===== src/rtl/cass_player.sv =====
// Biphase (700 baud) cassette playback generator for the ABC80 core: FIFO-buffered byte stream in, CASS_IN-compatible waveform out.
// Optional feature: define CASS_PLAYER_MOTOR_EN to pause playback while the cassette relay (MOTOR) is off.
module cass_player #(
  parameter int CLK_HZ        = 12_000_000,
  parameter int BAUD          = 700,
  parameter int FIFO_AW       = 4,
  parameter int LEADER_BYTES  = 32,
  parameter int TRAILER_BYTES = 2
) (
  input  logic       CLK12,
  input  logic       RESET,
  input  logic       START,
  input  logic [7:0] DIN,
  input  logic       DIN_VALID,
  input  logic       DIN_LAST,
  output logic       DIN_READY,
  input  logic       MOTOR,
  output logic       CASS_OUT,
  output logic       BUSY,
  output logic       DONE,
  output logic       UNDERRUN
);

  localparam int CELL      = CLK_HZ / BAUD;
  localparam int HALF      = CELL / 2;
  localparam int CW        = $clog2(CELL);
  localparam int DEPTH     = 2 ** FIFO_AW;
  localparam int BYTES_MAX = (LEADER_BYTES > TRAILER_BYTES) ? LEADER_BYTES : TRAILER_BYTES;
  localparam int BW        = $clog2(BYTES_MAX + 1);

  localparam logic [CW-1:0]      CNT_LAST   = CW'(CELL - 1);
  localparam logic [CW-1:0]      CNT_MID    = CW'(HALF - 1);
  localparam logic [BW-1:0]      LEAD_LAST  = BW'(LEADER_BYTES - 1);
  localparam logic [BW-1:0]      TRAIL_LAST = BW'(TRAILER_BYTES - 1);
  localparam logic [FIFO_AW:0]   FULL_CNT   = (FIFO_AW+1)'(DEPTH);
  localparam logic [FIFO_AW:0]   CNT_ONE    = (FIFO_AW+1)'(1);
  localparam logic [FIFO_AW-1:0] PTR_ONE    = FIFO_AW'(1);

  typedef enum logic [1:0] {IDLE, LEADER, DATA, TRAILER} state_t;

  state_t state, state_next;

  logic [8:0]         mem [DEPTH];
  logic [FIFO_AW-1:0] wr_ptr, rd_ptr;
  logic [FIFO_AW:0]   count, count_next;
  logic [8:0]         head;

  logic          start_q;
  logic [CW-1:0] cnt;
  logic [2:0]    bit_cnt;
  logic [BW-1:0] byte_cnt;
  logic [7:0]    shreg;
  logic          last_q;
  logic          stall;

  logic run, go, adv, cell_end, byte_end, want_pop, fifo_empty, pop, stall_set, wr, done_next;

`ifdef CASS_PLAYER_MOTOR_EN
  assign run = MOTOR;
`else
  logic unused_motor;
  assign run          = 1'b1;
  assign unused_motor = MOTOR;
`endif

  assign wr         = DIN_VALID && DIN_READY;
  assign head       = mem[rd_ptr];
  assign fifo_empty = (count == '0);
  assign go         = (state == IDLE) && start_q;
  assign adv        = (state != IDLE) && run && !stall;
  assign cell_end   = adv && (cnt == CNT_LAST);
  assign byte_end   = cell_end && (bit_cnt == 3'd7);
  // A byte is fetched after the last leader byte, after every non-final data byte, and on every stalled cycle.
  assign want_pop   = run && ((state == DATA && stall) ||
                      (byte_end && ((state == LEADER && byte_cnt == LEAD_LAST) ||
                                    (state == DATA && !last_q))));
  assign pop        = want_pop && !fifo_empty;
  assign stall_set  = want_pop && fifo_empty;

  always_comb begin
    state_next = state;
    done_next  = 1'b0;
    case (state)
      IDLE:    if (go) state_next = LEADER;
      LEADER:  if (byte_end && byte_cnt == LEAD_LAST) state_next = DATA;
      DATA:    if (byte_end && last_q) state_next = TRAILER;
      TRAILER: if (byte_end && byte_cnt == TRAIL_LAST) begin
                 state_next = IDLE;
                 done_next  = 1'b1;
               end
      default: state_next = IDLE;
    endcase
  end

  always_comb begin
    count_next = count;
    case ({wr, pop})
      2'b10:   count_next = count + CNT_ONE;
      2'b01:   count_next = count - CNT_ONE;
      default: count_next = count;
    endcase
  end

  always_ff @(posedge CLK12) begin
    if (RESET) state <= IDLE;
    else       state <= state_next;
  end

  // NOTE: storage is left unreset; the pointers and count define what is valid, so a reset flushes it.
  always_ff @(posedge CLK12) begin
    if (wr) mem[wr_ptr] <= {DIN_LAST, DIN};
  end

  always_ff @(posedge CLK12) begin
    if (RESET) begin
      wr_ptr    <= '0;
      rd_ptr    <= '0;
      count     <= '0;
      DIN_READY <= 1'b1;
      start_q   <= 1'b0;
      cnt       <= '0;
      bit_cnt   <= '0;
      byte_cnt  <= '0;
      shreg     <= '0;
      last_q    <= 1'b0;
      stall     <= 1'b0;
      CASS_OUT  <= 1'b0;
      BUSY      <= 1'b0;
      DONE      <= 1'b0;
      UNDERRUN  <= 1'b0;
    end else begin
      start_q   <= START && (state == IDLE) && run;
      BUSY      <= (state_next != IDLE);
      DONE      <= done_next;
      count     <= count_next;
      DIN_READY <= (count_next != FULL_CNT);
      if (wr)  wr_ptr <= wr_ptr + PTR_ONE;
      if (pop) rd_ptr <= rd_ptr + PTR_ONE;

      if (go) begin
        cnt      <= '0;
        bit_cnt  <= '0;
        byte_cnt <= '0;
        shreg    <= '0;
        last_q   <= 1'b0;
        stall    <= 1'b0;
        UNDERRUN <= 1'b0;
        CASS_OUT <= ~CASS_OUT;
      end else if (pop) begin
        shreg    <= head[7:0];
        last_q   <= head[8];
        cnt      <= '0;
        bit_cnt  <= '0;
        stall    <= 1'b0;
        CASS_OUT <= ~CASS_OUT;
      end else if (stall_set) begin
        // Counter and line level hold until the FIFO has data again.
        stall    <= 1'b1;
        UNDERRUN <= 1'b1;
      end else if (cell_end) begin
        cnt     <= '0;
        bit_cnt <= bit_cnt + 3'd1;
        if (state_next != IDLE) CASS_OUT <= ~CASS_OUT;
        if (byte_end) begin
          shreg    <= '0;
          byte_cnt <= (state_next != state) ? '0 : byte_cnt + BW'(1);
        end
      end else if (adv) begin
        cnt <= cnt + CW'(1);
        if (cnt == CNT_MID && shreg[bit_cnt]) CASS_OUT <= ~CASS_OUT;
      end
    end
  end

endmodule

===== config.mk =====
export PLATFORM = asap7
export DESIGN_NAME = cass_player
export DESIGN_NICKNAME = d
export VERILOG_FILES = /design/src/rtl/cass_player.sv
export SDC_FILE = /design/constraint.sdc
export NUM_CORES = 1
export LEC_CHECK = 0
export BUFFER_PORTS_ARGS = -buffer_cell BUFx4_ASAP7_75t_R
export CELL_PAD_IN_SITES_DETAIL_PLACEMENT = 1
export CELL_PAD_IN_SITES_GLOBAL_PLACEMENT = 2
export CORE_ASPECT_RATIO = 0.8
export CORE_UTILIZATION = 30
export CORNER = WC
export DETAILED_ROUTE_END_ITERATION = 8
export PLACE_DENSITY_LB_ADDON = 0.25
export SYNTH_ARGS = -nofsm -noshare
export SYNTH_HDL_FRONTEND = slang
export SYNTH_SLANG_ARGS = --single-unit

===== constraint.sdc =====
# times in ps, capacitances in fF
create_clock -name CLK12 -period 1700 [get_ports CLK12]
set_input_delay 340 -clock CLK12 [delete_from_list [all_inputs] [get_ports CLK12]]
set_output_delay 340 -clock CLK12 [all_outputs]
set_load 2 [all_outputs]

==> flow_summary.json, run 1 <==
{
  "outcome": "completed",
  "num_antenna_cells": 0,
  "finClkSkew_ps": 11.77,
  "synth.area.top_cells": "DFFHQNx1, NAND2x1, OA21x2",
  "cts-root-buf": "BUFx8",
  "holdCritPathClass": "reg2reg",
  "p_switching_w": 0.00006037,
  "first_global_vias": 8782,
  "drive_gt1_frac": 0.3233,
  "synth_nets": 1188,
  "drc": 0,
  "setup_viol_count_final": 0,
  "ys_types": 39,
  "syn-cell-area_um2": 146.4,
  "wirelength_um": 3207,
  "ctsLongestPathBuffers": 3,
  "postSynthAreaPerCell_um2": 0.1249,
  "pwr-share-comb": 0.133,
  "fin_util": 0.3173,
  "stdcell_count": 1279,
  "min_period_over_period": 0.4962,
  "dp_cells": 1256,
  "grt_pass1_wl_um": 4908,
  "synth-seq-area-share": 0.4044,
  "post_dp_cell_area_um2": 146.5,
  "slew_violations": 0,
  "wl_m4_um": 125,
  "p_leak_nw": 2002,
  "grt_remaining_overflow": 0,
  "fin_crit_ps": 843.6,
  "via_count": 9550,
  "path_max_fanout": 10,
  "wl_m2_um": 1624,
  "route.m3.wl_um": 1412,
  "htreeDepth": 1,
  "post_cts.repair.setup_buffers": 0,
  "ys_ff_latch": 203,
  "path_clk_slew_ps": 21,
  "fin_area_um2": 151.9,
  "fmax_mhz": 1185,
  "io_pins": 19,
  "place_hpwl_um": 2051,
  "row_count": 72,
  "synth_top_area_cell": "DFFHQNx1",
  "vdd_drop_max_mv": 0.5190,
  "cts_buffers": 14,
  "setup_tns_ps": 0,
  "path_class": "reg2reg",
  "switching_share": 0.2349,
  "drt-initial-drc-count": 150,
  "die_area_um2": 580.8,
  "clock-sinks": 203,
  "required_ps": 1791,
  "critPathCaptureType": "register",
  "worst_slew_pin_slew_ps": 277.7,
  "core-area_um2": 478.7,
  "yosys_warnings": 1,
  "routabilityCongestion": 0.5284,
  "hold_violations": 0,
  "synth_most_common_cell": "NAND2x1",
  "initial_core_util": 0.3058,
  "ant_nets": 0,
  "cts_resized": 0,
  "port_buffers": 17,
  "insertion_delay_ps": 118,
  "p_per_area_mw_per_mm2": 1692,
  "dieWidth_um": 26.70,
  "firstDrtPassIters": 4,
  "vias_per_cell": 7.467,
  "layout.nets": 1144,
  "ys_top_cells_by_count": "NAND2x1, DFFHQNx1, OA21x2",
  "wl_per_cell_um": 2.507,
  "grt_usage": 0.06640,
  "yosysTopAreaCellShare": 0.4044,
  "dieHeight_um": 21.76,
  "max_slew_margin": 0.1321,
  "rsz0062_at_grt": "false",
  "async_flop_share": 0,
  "seqPwrFrac": 0.517,
  "area_delta_synth_final_pct": 3.765,
  "fillCellCount": 2596,
  "clkPwrFrac": 0.350,
  "cts_hold_buffers": 0,
  "start_kind": "register",
  "ys.flop_type": "DFFHQNx1",
  "p_int_w": 0.0001946,
  "grt_max_degree": 60,
  "cap_viol_max_count": 0,
  "synthesis.instances": 1172,
  "cts_tree": "built",
  "crit_arrival_ps": 935
}
## cells in the final DEF (no fill, tap or decap), types with 19 or more instances in the layout
master / Yosys / final
OA21x2: 155 / 155
DFFHQNx1: 203 / 200
AND3x1: 40 / 40
AND2x2: 30 / 30
INVx1: 116 / 115
NOR2x1: 27 / 27
OR3x1: 50 / 50
OA211x2: 74 / 74
OAI21x1: 19 / 19
AO21x1: 45 / 45
NAND2x1: 214 / 214
## final cells by class
class                           count  area (um2)  area share
Sequential cell                   203       59.25      0.3901
Timing Repair Buffer               34       3.018     0.01987
Tap cell                          144       4.199     0.02765
Inverter                          118       5.249     0.03456
Clock buffer                       21       5.161     0.03398
Multi-Input combinational cell    757       74.82      0.4927
Clock inverter                      2      0.1750    0.001152
## cell families (layout without fill, tap and decap cells)
group / after synthesis / count (layout) / synth area share
AO/OA/AOI/OAI: 312 / 312 / 0.2268
adder cells (fa/ha/maj): 2 / 2 / 0.002789
flip-flops: 203 / 203 / 0.4044
buffers and inverters: 212 / 175 / 0.08437
AND/OR/NAND/NOR: 432 / 432 / 0.2695
XOR/XNOR: 11 / 11 / 0.01205
## per-stage QoR
stage | hold WS [ps] | power, W | worst slack (ps)
finish | 87.38 | 0.0002570 | 856.4
global route | 91.53 | 0.0002647 | 820.8
CTS | 88.59 | 0.0002597 | 857.4
detailed placement | 88.37 | 0.0001708 | 841.5
global placement | 88.04 | 0.0001706 | 845.0
floorplan | 83.81 | 0.0001665 | 934.8
## critical path, stage by stage (launching register included)
cell and delay (ps):
DFFHQNx1 114, NOR2x2 44, AND5x2 78, AO21x1 83
AOI21x1 82, OR3x2 89, INVx5 26, FAx1 44
INVx1 33, FAx1 114, NAND2x1 40, AO21x1 30
AO221x1 35
## layer usage
layer | track usage | up-vias | share of wire
M2 | 0.1825 | 5486 | 0.51
M1 | - | 3824 | -
M5 | 0.008124 | 0 | 0.014
M3 | 0.1214 | 203 | 0.44
M6 | 0 | 0 | 0
M7 | 0 | - | 0
M4 | 0.01232 | 37 | 0.039
## flip-flops by register name, summed over array words and instances, names as in the netlist, named ones only
| signal | cells |
|---|---|
| CASS_OUT | 1 |
| wr_ptr | 4 |
| cnt | 15 |
| DONE | 1 |
| shreg | 8 |
| UNDERRUN | 1 |
| count | 5 |
| bit_cnt | 3 |
| state | 2 |
| stall | 1 |
| start_q | 1 |
| byte_cnt | 6 |
| BUSY | 1 |
| rd_ptr | 4 |
| last_q | 1 |
| DIN_READY | 1 |
| mem | 144 |
## power groups by stage
| stage | Combinational [W] | Clock, W | Sequential, W |
|---|---|---|---|
| 2_1_floorplan | 0.0000309 | 0 | 0.000136 |
| 3_3_place_gp | 0.0000341 | 0 | 0.000136 |
| 3_5_place_dp | 0.0000343 | 0 | 0.000136 |
| 4_1_cts | 0.0000345 | 0.0000923 | 0.000133 |
| 5_1_grt | 0.0000363 | 0.0000951 | 0.000133 |
| 6_report | 0.0000341 | 0.0000900 | 0.000133 |
## path summary, 6_finish.rpt
kind / from / endpoint / slack [ps] / cells after the start
setup / recovery: byte_cnt[1]$_SDFFE_PP0P_ / DIN_READY$_SDFF_PP1_ / 856 / 12
hold / removal: bit_cnt[2]$_SDFFE_PP0P_ / bit_cnt[2]$_SDFFE_PP0P_ / 87 / 1
setup reg to reg: byte_cnt[1]$_SDFFE_PP0P_ / DIN_READY$_SDFF_PP1_ / 856 / 12
hold reg to reg: bit_cnt[2]$_SDFFE_PP0P_ / bit_cnt[2]$_SDFFE_PP0P_ / 87 / 1
Power figures use the tool's default switching activity.
==> run 2: changes to the inputs <==
==> constraint.sdc (replaced) <==
# times in ps, capacitances in fF
create_clock -name CLK12 -period 679 [get_ports CLK12]
set_input_delay 135.8 -clock CLK12 [delete_from_list [all_inputs] [get_ports CLK12]]
set_output_delay 135.8 -clock CLK12 [all_outputs]
set_load 2 [all_outputs]
==> flow_summary.json, run 2 (same netlist as run 1, synthesis figures left out) <==
{
  "outcome": "completed",
  "clock-sinks": 203,
  "fmax_mhz": 1535,
  "slowest_stage": "DFFHQNx1",
  "seqPwrFrac": 0.496,
  "crit_chain": "AND4x1 -> AND2x2 -> AND5x2 -> AOI21x1 -> OR3x2 -> INVx5 -> FAx1 -> INVx1 -> FAx1 -> OR4x1 -> OR3x1 -> AND4x1 -> AO221x1",
  "drc": 0,
  "most-common-layout-cells": "NAND2x1, DFFHQNx1, OA21x2",
  "p_leak_nw": 2120,
  "first_global_vias": 9096,
  "hold_violations": 0,
  "top_regs": "mem: 144 flops, cnt: 15 flops, shreg: 8 flops",
  "min_period_over_period": 0.9592,
  "worst_path_dominant_cell_family": "simple AND/OR/NAND/NOR gates",
  "wl_m2_um": 1704,
  "htreeDepth": 1,
  "max_slew_margin": 0.1670,
  "layout.nets": 1194,
  "wl_m4_um": 122,
  "fin_area_um2": 157.0,
  "worst_slew_pin_slew_ps": 266.6,
  "wirelength_um": 3287,
  "crit_arrival_ps": 756,
  "io_pins": 19,
  "p_switching_w": 0.0001559,
  "fin_crit_ps": 651.3,
  "finClkSkew_ps": 10.60,
  "start_kind": "register",
  "r2r_cells": 13,
  "path_class": "reg2reg",
  "worstReg2RegEnd": "DIN_READY$_SDFF_PP1_",
  "grt_remaining_overflow": 0,
  "routabilityCongestion": 0.5482,
  "grt_max_degree": 54,
  "crit_path_start": "cnt[12]$_SDFFE_PP0P_",
  "multiInputGateArea_um2": 74.82,
  "wl_per_cell_um": 2.471,
  "cp-endpoint": "DIN_READY$_SDFF_PP1_",
  "die_area_um2": 580.8,
  "fillCellCount": 2584,
  "vdd_drop_max_mv": 1.424,
  "switching_share": 0.2334,
  "area_delta_synth_final_pct": 7.241,
  "dieHeight_um": 21.76,
  "cap_viol_max_count": 0,
  "via_count": 9784,
  "place_hpwl_um": 2178,
  "reg2reg_from": "cnt[12]$_SDFFE_PP0P_",
  "slew_violations": 0,
  "setup_viol_count_final": 0,
  "num_antenna_cells": 0,
  "cts_hold_buffers": 0,
  "insertion_delay_ps": 117,
  "cts_resized": 0,
  "path_buf_inv": 2,
  "drt-initial-drc-count": 124,
  "holdCritPathClass": "in2reg",
  "required_ps": 784,
  "vias_per_cell": 7.356,
  "slowest_delay_ps": 79,
  "row_count": 72,
  "clkPwrFrac": 0.376,
  "critPathCaptureType": "register",
  "post_dp_cell_area_um2": 150.6,
  "port_buffers": 17,
  "cts_tree": "built",
  "cts-root-buf": "BUFx8",
  "post_cts.repair.setup_buffers": 0,
  "whs_ps": 49.23,
  "p_per_area_mw_per_mm2": 4254,
  "grt_usage": 0.06787,
  "path_depth": 13,
  "p_int_w": 0.0005097,
  "cts_buffers": 15,
  "largest_register_ffs": 144,
  "core-area_um2": 478.7,
  "initial_core_util": 0.3058,
  "pwr-share-comb": 0.128,
  "layout_commonest_cell": "NAND2x1",
  "ff_latch_area_um2": 59.25,
  "drive_gt1_frac": 0.3524,
  "ctsLongestPathBuffers": 3,
  "firstDrtPassIters": 3,
  "path_max_fanout": 3,
  "reg2reg_setup_slack_ps": 28,
  "grt_pass1_wl_um": 5024,
  "rsz0062_at_grt": "false",
  "route.m3.wl_um": 1404,
  "path_clk_slew_ps": 21,
  "dieWidth_um": 26.70,
  "ant_nets": 0,
  "regMostFlops": "mem"
}
[run 2: cell type report]
type / count / share of cell area
Inverter: 118 / 0.03344
Timing Repair Buffer: 83 / 0.04486
Tap cell: 144 / 0.02675
Clock inverter: 2 / 0.002694
Multi-Input combinational cell: 757 / 0.4767
Sequential cell: 203 / 0.3775
Clock buffer: 23 / 0.03808
[run 2: worst min-delay path by stage]
stage | start | endpoint | slack, ps | cells after the start
after CTS | RESET | state[0]$_SDFF_PP0_ | 46 | 2
after global placement | shreg[2]$_SDFFE_PP0P_ | shreg[2]$_SDFFE_PP0P_ | 96 | 2
after floorplan | bit_cnt[2]$_SDFFE_PP0P_ | bit_cnt[2]$_SDFFE_PP0P_ | 84 | 1
after detailed placement | shreg[2]$_SDFFE_PP0P_ | shreg[2]$_SDFFE_PP0P_ | 97 | 2
after global routing | RESET | state[0]$_SDFF_PP0_ | 45 | 2
final | RESET | state[0]$_SDFF_PP0_ | 49 | 2
[run 2: metrics by stage]
step                        util  power (W)  std cells  TNS (ps)  setup WS (ps)
final                     0.3279  0.0006677       1330         0          27.69
after CTS                 0.3279  0.0006741       1330         0          21.38
after global placement    0.3145  0.0004258       1305         0          33.07
after global routing      0.3279  0.0006871       1330         0          6.331
after detailed placement  0.3145  0.0004262       1305         0          30.45
after floorplan                -  0.0004140       1172    -75.35         -33.67
[run 2: power groups by stage]
| stage | combinational, W | sequential (W) | clock, W |
|---|---|---|---|
| CTS | 0.0000864 | 0.000332 | 0.000256 |
| global route | 0.0000908 | 0.000333 | 0.000264 |
| finish | 0.0000854 | 0.000331 | 0.000251 |
| floorplan | 0.0000753 | 0.000339 | 0 |
| detailed placement | 0.0000859 | 0.000340 | 0 |
| global placement | 0.0000855 | 0.000340 | 0 |
[run 2: routing by layer]
| layer | up-vias | track usage | share of wire |
|---|---|---|---|
| M1 | 3926 | - | - |
| M6 | 0 | 0 | 0 |
| M2 | 5577 | 0.1914 | 0.52 |
| M4 | 36 | 0.01071 | 0.037 |
| M3 | 245 | 0.1211 | 0.43 |
| M7 | - | 0 | 0 |
| M5 | 0 | 0.009019 | 0.017 |
==> run 3: changes to the inputs <==
--- a/config.mk
+++ b/config.mk
@@ -12,6 +12,7 @@
 export CORE_UTILIZATION = 30
 export CORNER = WC
 export DETAILED_ROUTE_END_ITERATION = 8
+export GPL_TIMING_DRIVEN = 0
 export PLACE_DENSITY_LB_ADDON = 0.25
 export SYNTH_ARGS = -nofsm -noshare
 export SYNTH_HDL_FRONTEND = slang
==> flow_summary.json, run 3 (same netlist as run 1, synthesis figures left out) <==
{
  "holdPathStages": 2,
  "path_max_fanout": 8,
  "crit_chain": "INVx2 -> AND5x2 -> AO21x1 -> BUFx6f -> AOI21x1 -> OR3x2 -> INVx5 -> FAx1 -> BUFx3 -> AND3x1 -> AND3x1 -> AND4x1 -> OR5x1 -> OA21x2 -> AO221x1",
  "wirelength_um": 3999,
  "dieHeight_um": 21.76,
  "p_leak_nw": 2185,
  "worst_slew_pin_slew_ps": 132.3,
  "regMostFlops": "mem",
  "fmax_mhz": 1476,
  "routabilityCongestion": 0.5951,
  "p_switching_w": 0.0001592,
  "clkPwrFrac": 0.344,
  "p_int_w": 0.0004814,
  "cts_buffers": 14,
  "drive_gt1_frac": 0.3829,
  "grt_usage": 0.08171,
  "cts_tree": "built",
  "drc": 0,
  "pwr-share-comb": 0.140,
  "crit_path_frequent_cell": "AND3x1",
  "worst_path_dominant_cell_family": "simple AND/OR/NAND/NOR gates",
  "via_count": 10540,
  "start_kind": "register",
  "port_buffers": 17,
  "path_clk_slew_ps": 23,
  "cts_hold_buffers": 0,
  "num_antenna_cells": 0,
  "layout_commonest_cell": "NAND2x1",
  "slowest_delay_ps": 87,
  "min_period_over_period": 0.9979,
  "required_ps": 793,
  "clock-sinks": 203,
  "seqPwrFrac": 0.516,
  "die_area_um2": 580.8,
  "outcome": "completed",
  "holdCritPathClass": "in2reg",
  "vias_per_cell": 7.601,
  "top_regs": "mem: 144 flops, cnt: 15 flops, shreg: 8 flops",
  "cap_viol_max_count": 0,
  "grt_pass1_wl_um": 5806,
  "io_pins": 19,
  "initial_core_util": 0.3058,
  "hold_violations": 0,
  "switching_share": 0.2477,
  "crit_arrival_ps": 791,
  "slowest_stage": "DFFHQNx1",
  "core-area_um2": 478.7,
  "firstDrtPassIters": 3,
  "place_hpwl_um": 2868,
  "htreeDepth": 1,
  "drt-initial-drc-count": 269,
  "slew_violations": 0,
  "grt_remaining_overflow": 0,
  "setup_viol_count_final": 0,
  "path_buf_inv": 4,
  "r2r_cells": 15,
  "p_per_area_mw_per_mm2": 4016,
  "reg2reg_setup_slack_ps": 1,
  "row_count": 72,
  "vdd_drop_max_mv": 1.460,
  "grt_max_degree": 24,
  "setup_tns_ps": 0,
  "finClkSkew_ps": 10.76,
  "ant_nets": 0,
  "rsz0062_at_grt": "true",
  "largest_register_ffs": 144,
  "critPathCaptureType": "register",
  "insertion_delay_ps": 117,
  "fin_crit_ps": 677.6,
  "most-common-layout-cells": "NAND2x1, DFFHQNx1, OA21x2",
  "first_global_vias": 9254,
  "path_class": "reg2reg",
  "layout.nets": 1251,
  "area_delta_synth_final_pct": 9.363,
  "path_depth": 15,
  "max_slew_margin": 0.5867,
  "dieWidth_um": 26.70,
  "p_total_w": 0.0006428,
  "wl_per_cell_um": 2.883,
  "ctsLongestPathBuffers": 3,
  "cts-root-buf": "BUFx8"
}
run 3: cell types whose count changed in the layout (fill, tap and decap cells not counted), moves of 2 or more:
cell,before,now
BUFx3,0,2
DFFHQNx2,2,0
DFFHQNx1,200,203
INVx2,2,6
INVx1,115,111
BUFx2,58,120
INVx3,0,2
BUFx5,3,0
BUFx10,4,0
INVx6,0,2
run 3: area by class of cell:
class | instances | area [um2]
Fill cell | 2713 | 318.6
Multi-Input combinational cell | 757 | 74.82
Sequential cell | 203 | 59.19
Buffer | 93 | 7.130
Inverter | 118 | 5.307
Clock buffer | 19 | 4.709
Tap cell | 144 | 4.199
Timing Repair Buffer | 48 | 4.010
Clock inverter | 5 | 0.6998
run 3: worst paths after layout:
path | startpoint | endpoint
setup / recovery | byte_cnt[2]$_SDFFE_PP0P_ | DIN_READY$_SDFF_PP1_
setup reg to reg | byte_cnt[2]$_SDFFE_PP0P_ | DIN_READY$_SDFF_PP1_
hold / removal | RESET | state[0]$_SDFF_PP0_
hold reg to reg | mem[11][4]$_DFFE_PP_ | mem[11][4]$_DFFE_PP_
run 3: metrics by stage:
stage | cells | hold WS [ps] | worst slack, ps | cell area (um2) | utilization
floorplan | 1172 | 83.81 | -33.67 | 146.4 | -
global route | 1387 | 45.44 | -15.44 | 160.1 | 0.3344
finish | 1387 | 49.95 | 1.396 | 160.1 | 0.3344
CTS | 1378 | 45.63 | 6.067 | 159.3 | 0.3329
global placement | 1333 | 88.30 | -114.3 | 152.3 | 0.3182
detailed placement | 1333 | 87.58 | -116.7 | 152.3 | 0.3182
run 3: metal layers:
metal	vias up	part of all wire	track usage	wire length, um
M7	-	0	0	0
M4	43	0.044	0.01333	177
M6	0	0.00050	0	2
M5	3	0.013	0.008812	50
M1	4039	-	-	-
M3	348	0.42	0.1392	1666
M2	6109	0.53	0.2397	2101
run 3: worst reg2reg max path, delay by kind of cell, from the launching register on:
| kind | cells | stage delay (ps) |
|---|---|---|
| AND/OR/NAND/NOR | 6 | 290 |
| AO/OA/AOI/OAI | 4 | 145 |
| buffers and inverters | 4 | 121 |
| flip-flops | 1 | 87 |
| adder cells (fa/ha/maj) | 1 | 31 |
run 3: timing repair:
item	4_1_cts	5_1_grt
setup buffers	22	9
pin swaps	7	4
gates cloned	0	0
endpoints found under the hold margin	0	0
endpoints found under the setup margin	5	3
resized for setup	4	3
run 3: power by group through the flow:
| stage | Sequential (W) | Combinational, W | Clock (W) |
|---|---|---|---|
| final | 0.000332 | 0.0000902 | 0.000221 |
| after global routing | 0.000333 | 0.0000953 | 0.000233 |
| after CTS | 0.000332 | 0.0000907 | 0.000225 |
| after detailed placement | 0.000341 | 0.0000900 | 0 |
| after global placement | 0.000341 | 0.0000895 | 0 |
| after floorplan | 0.000339 | 0.0000753 | 0 |
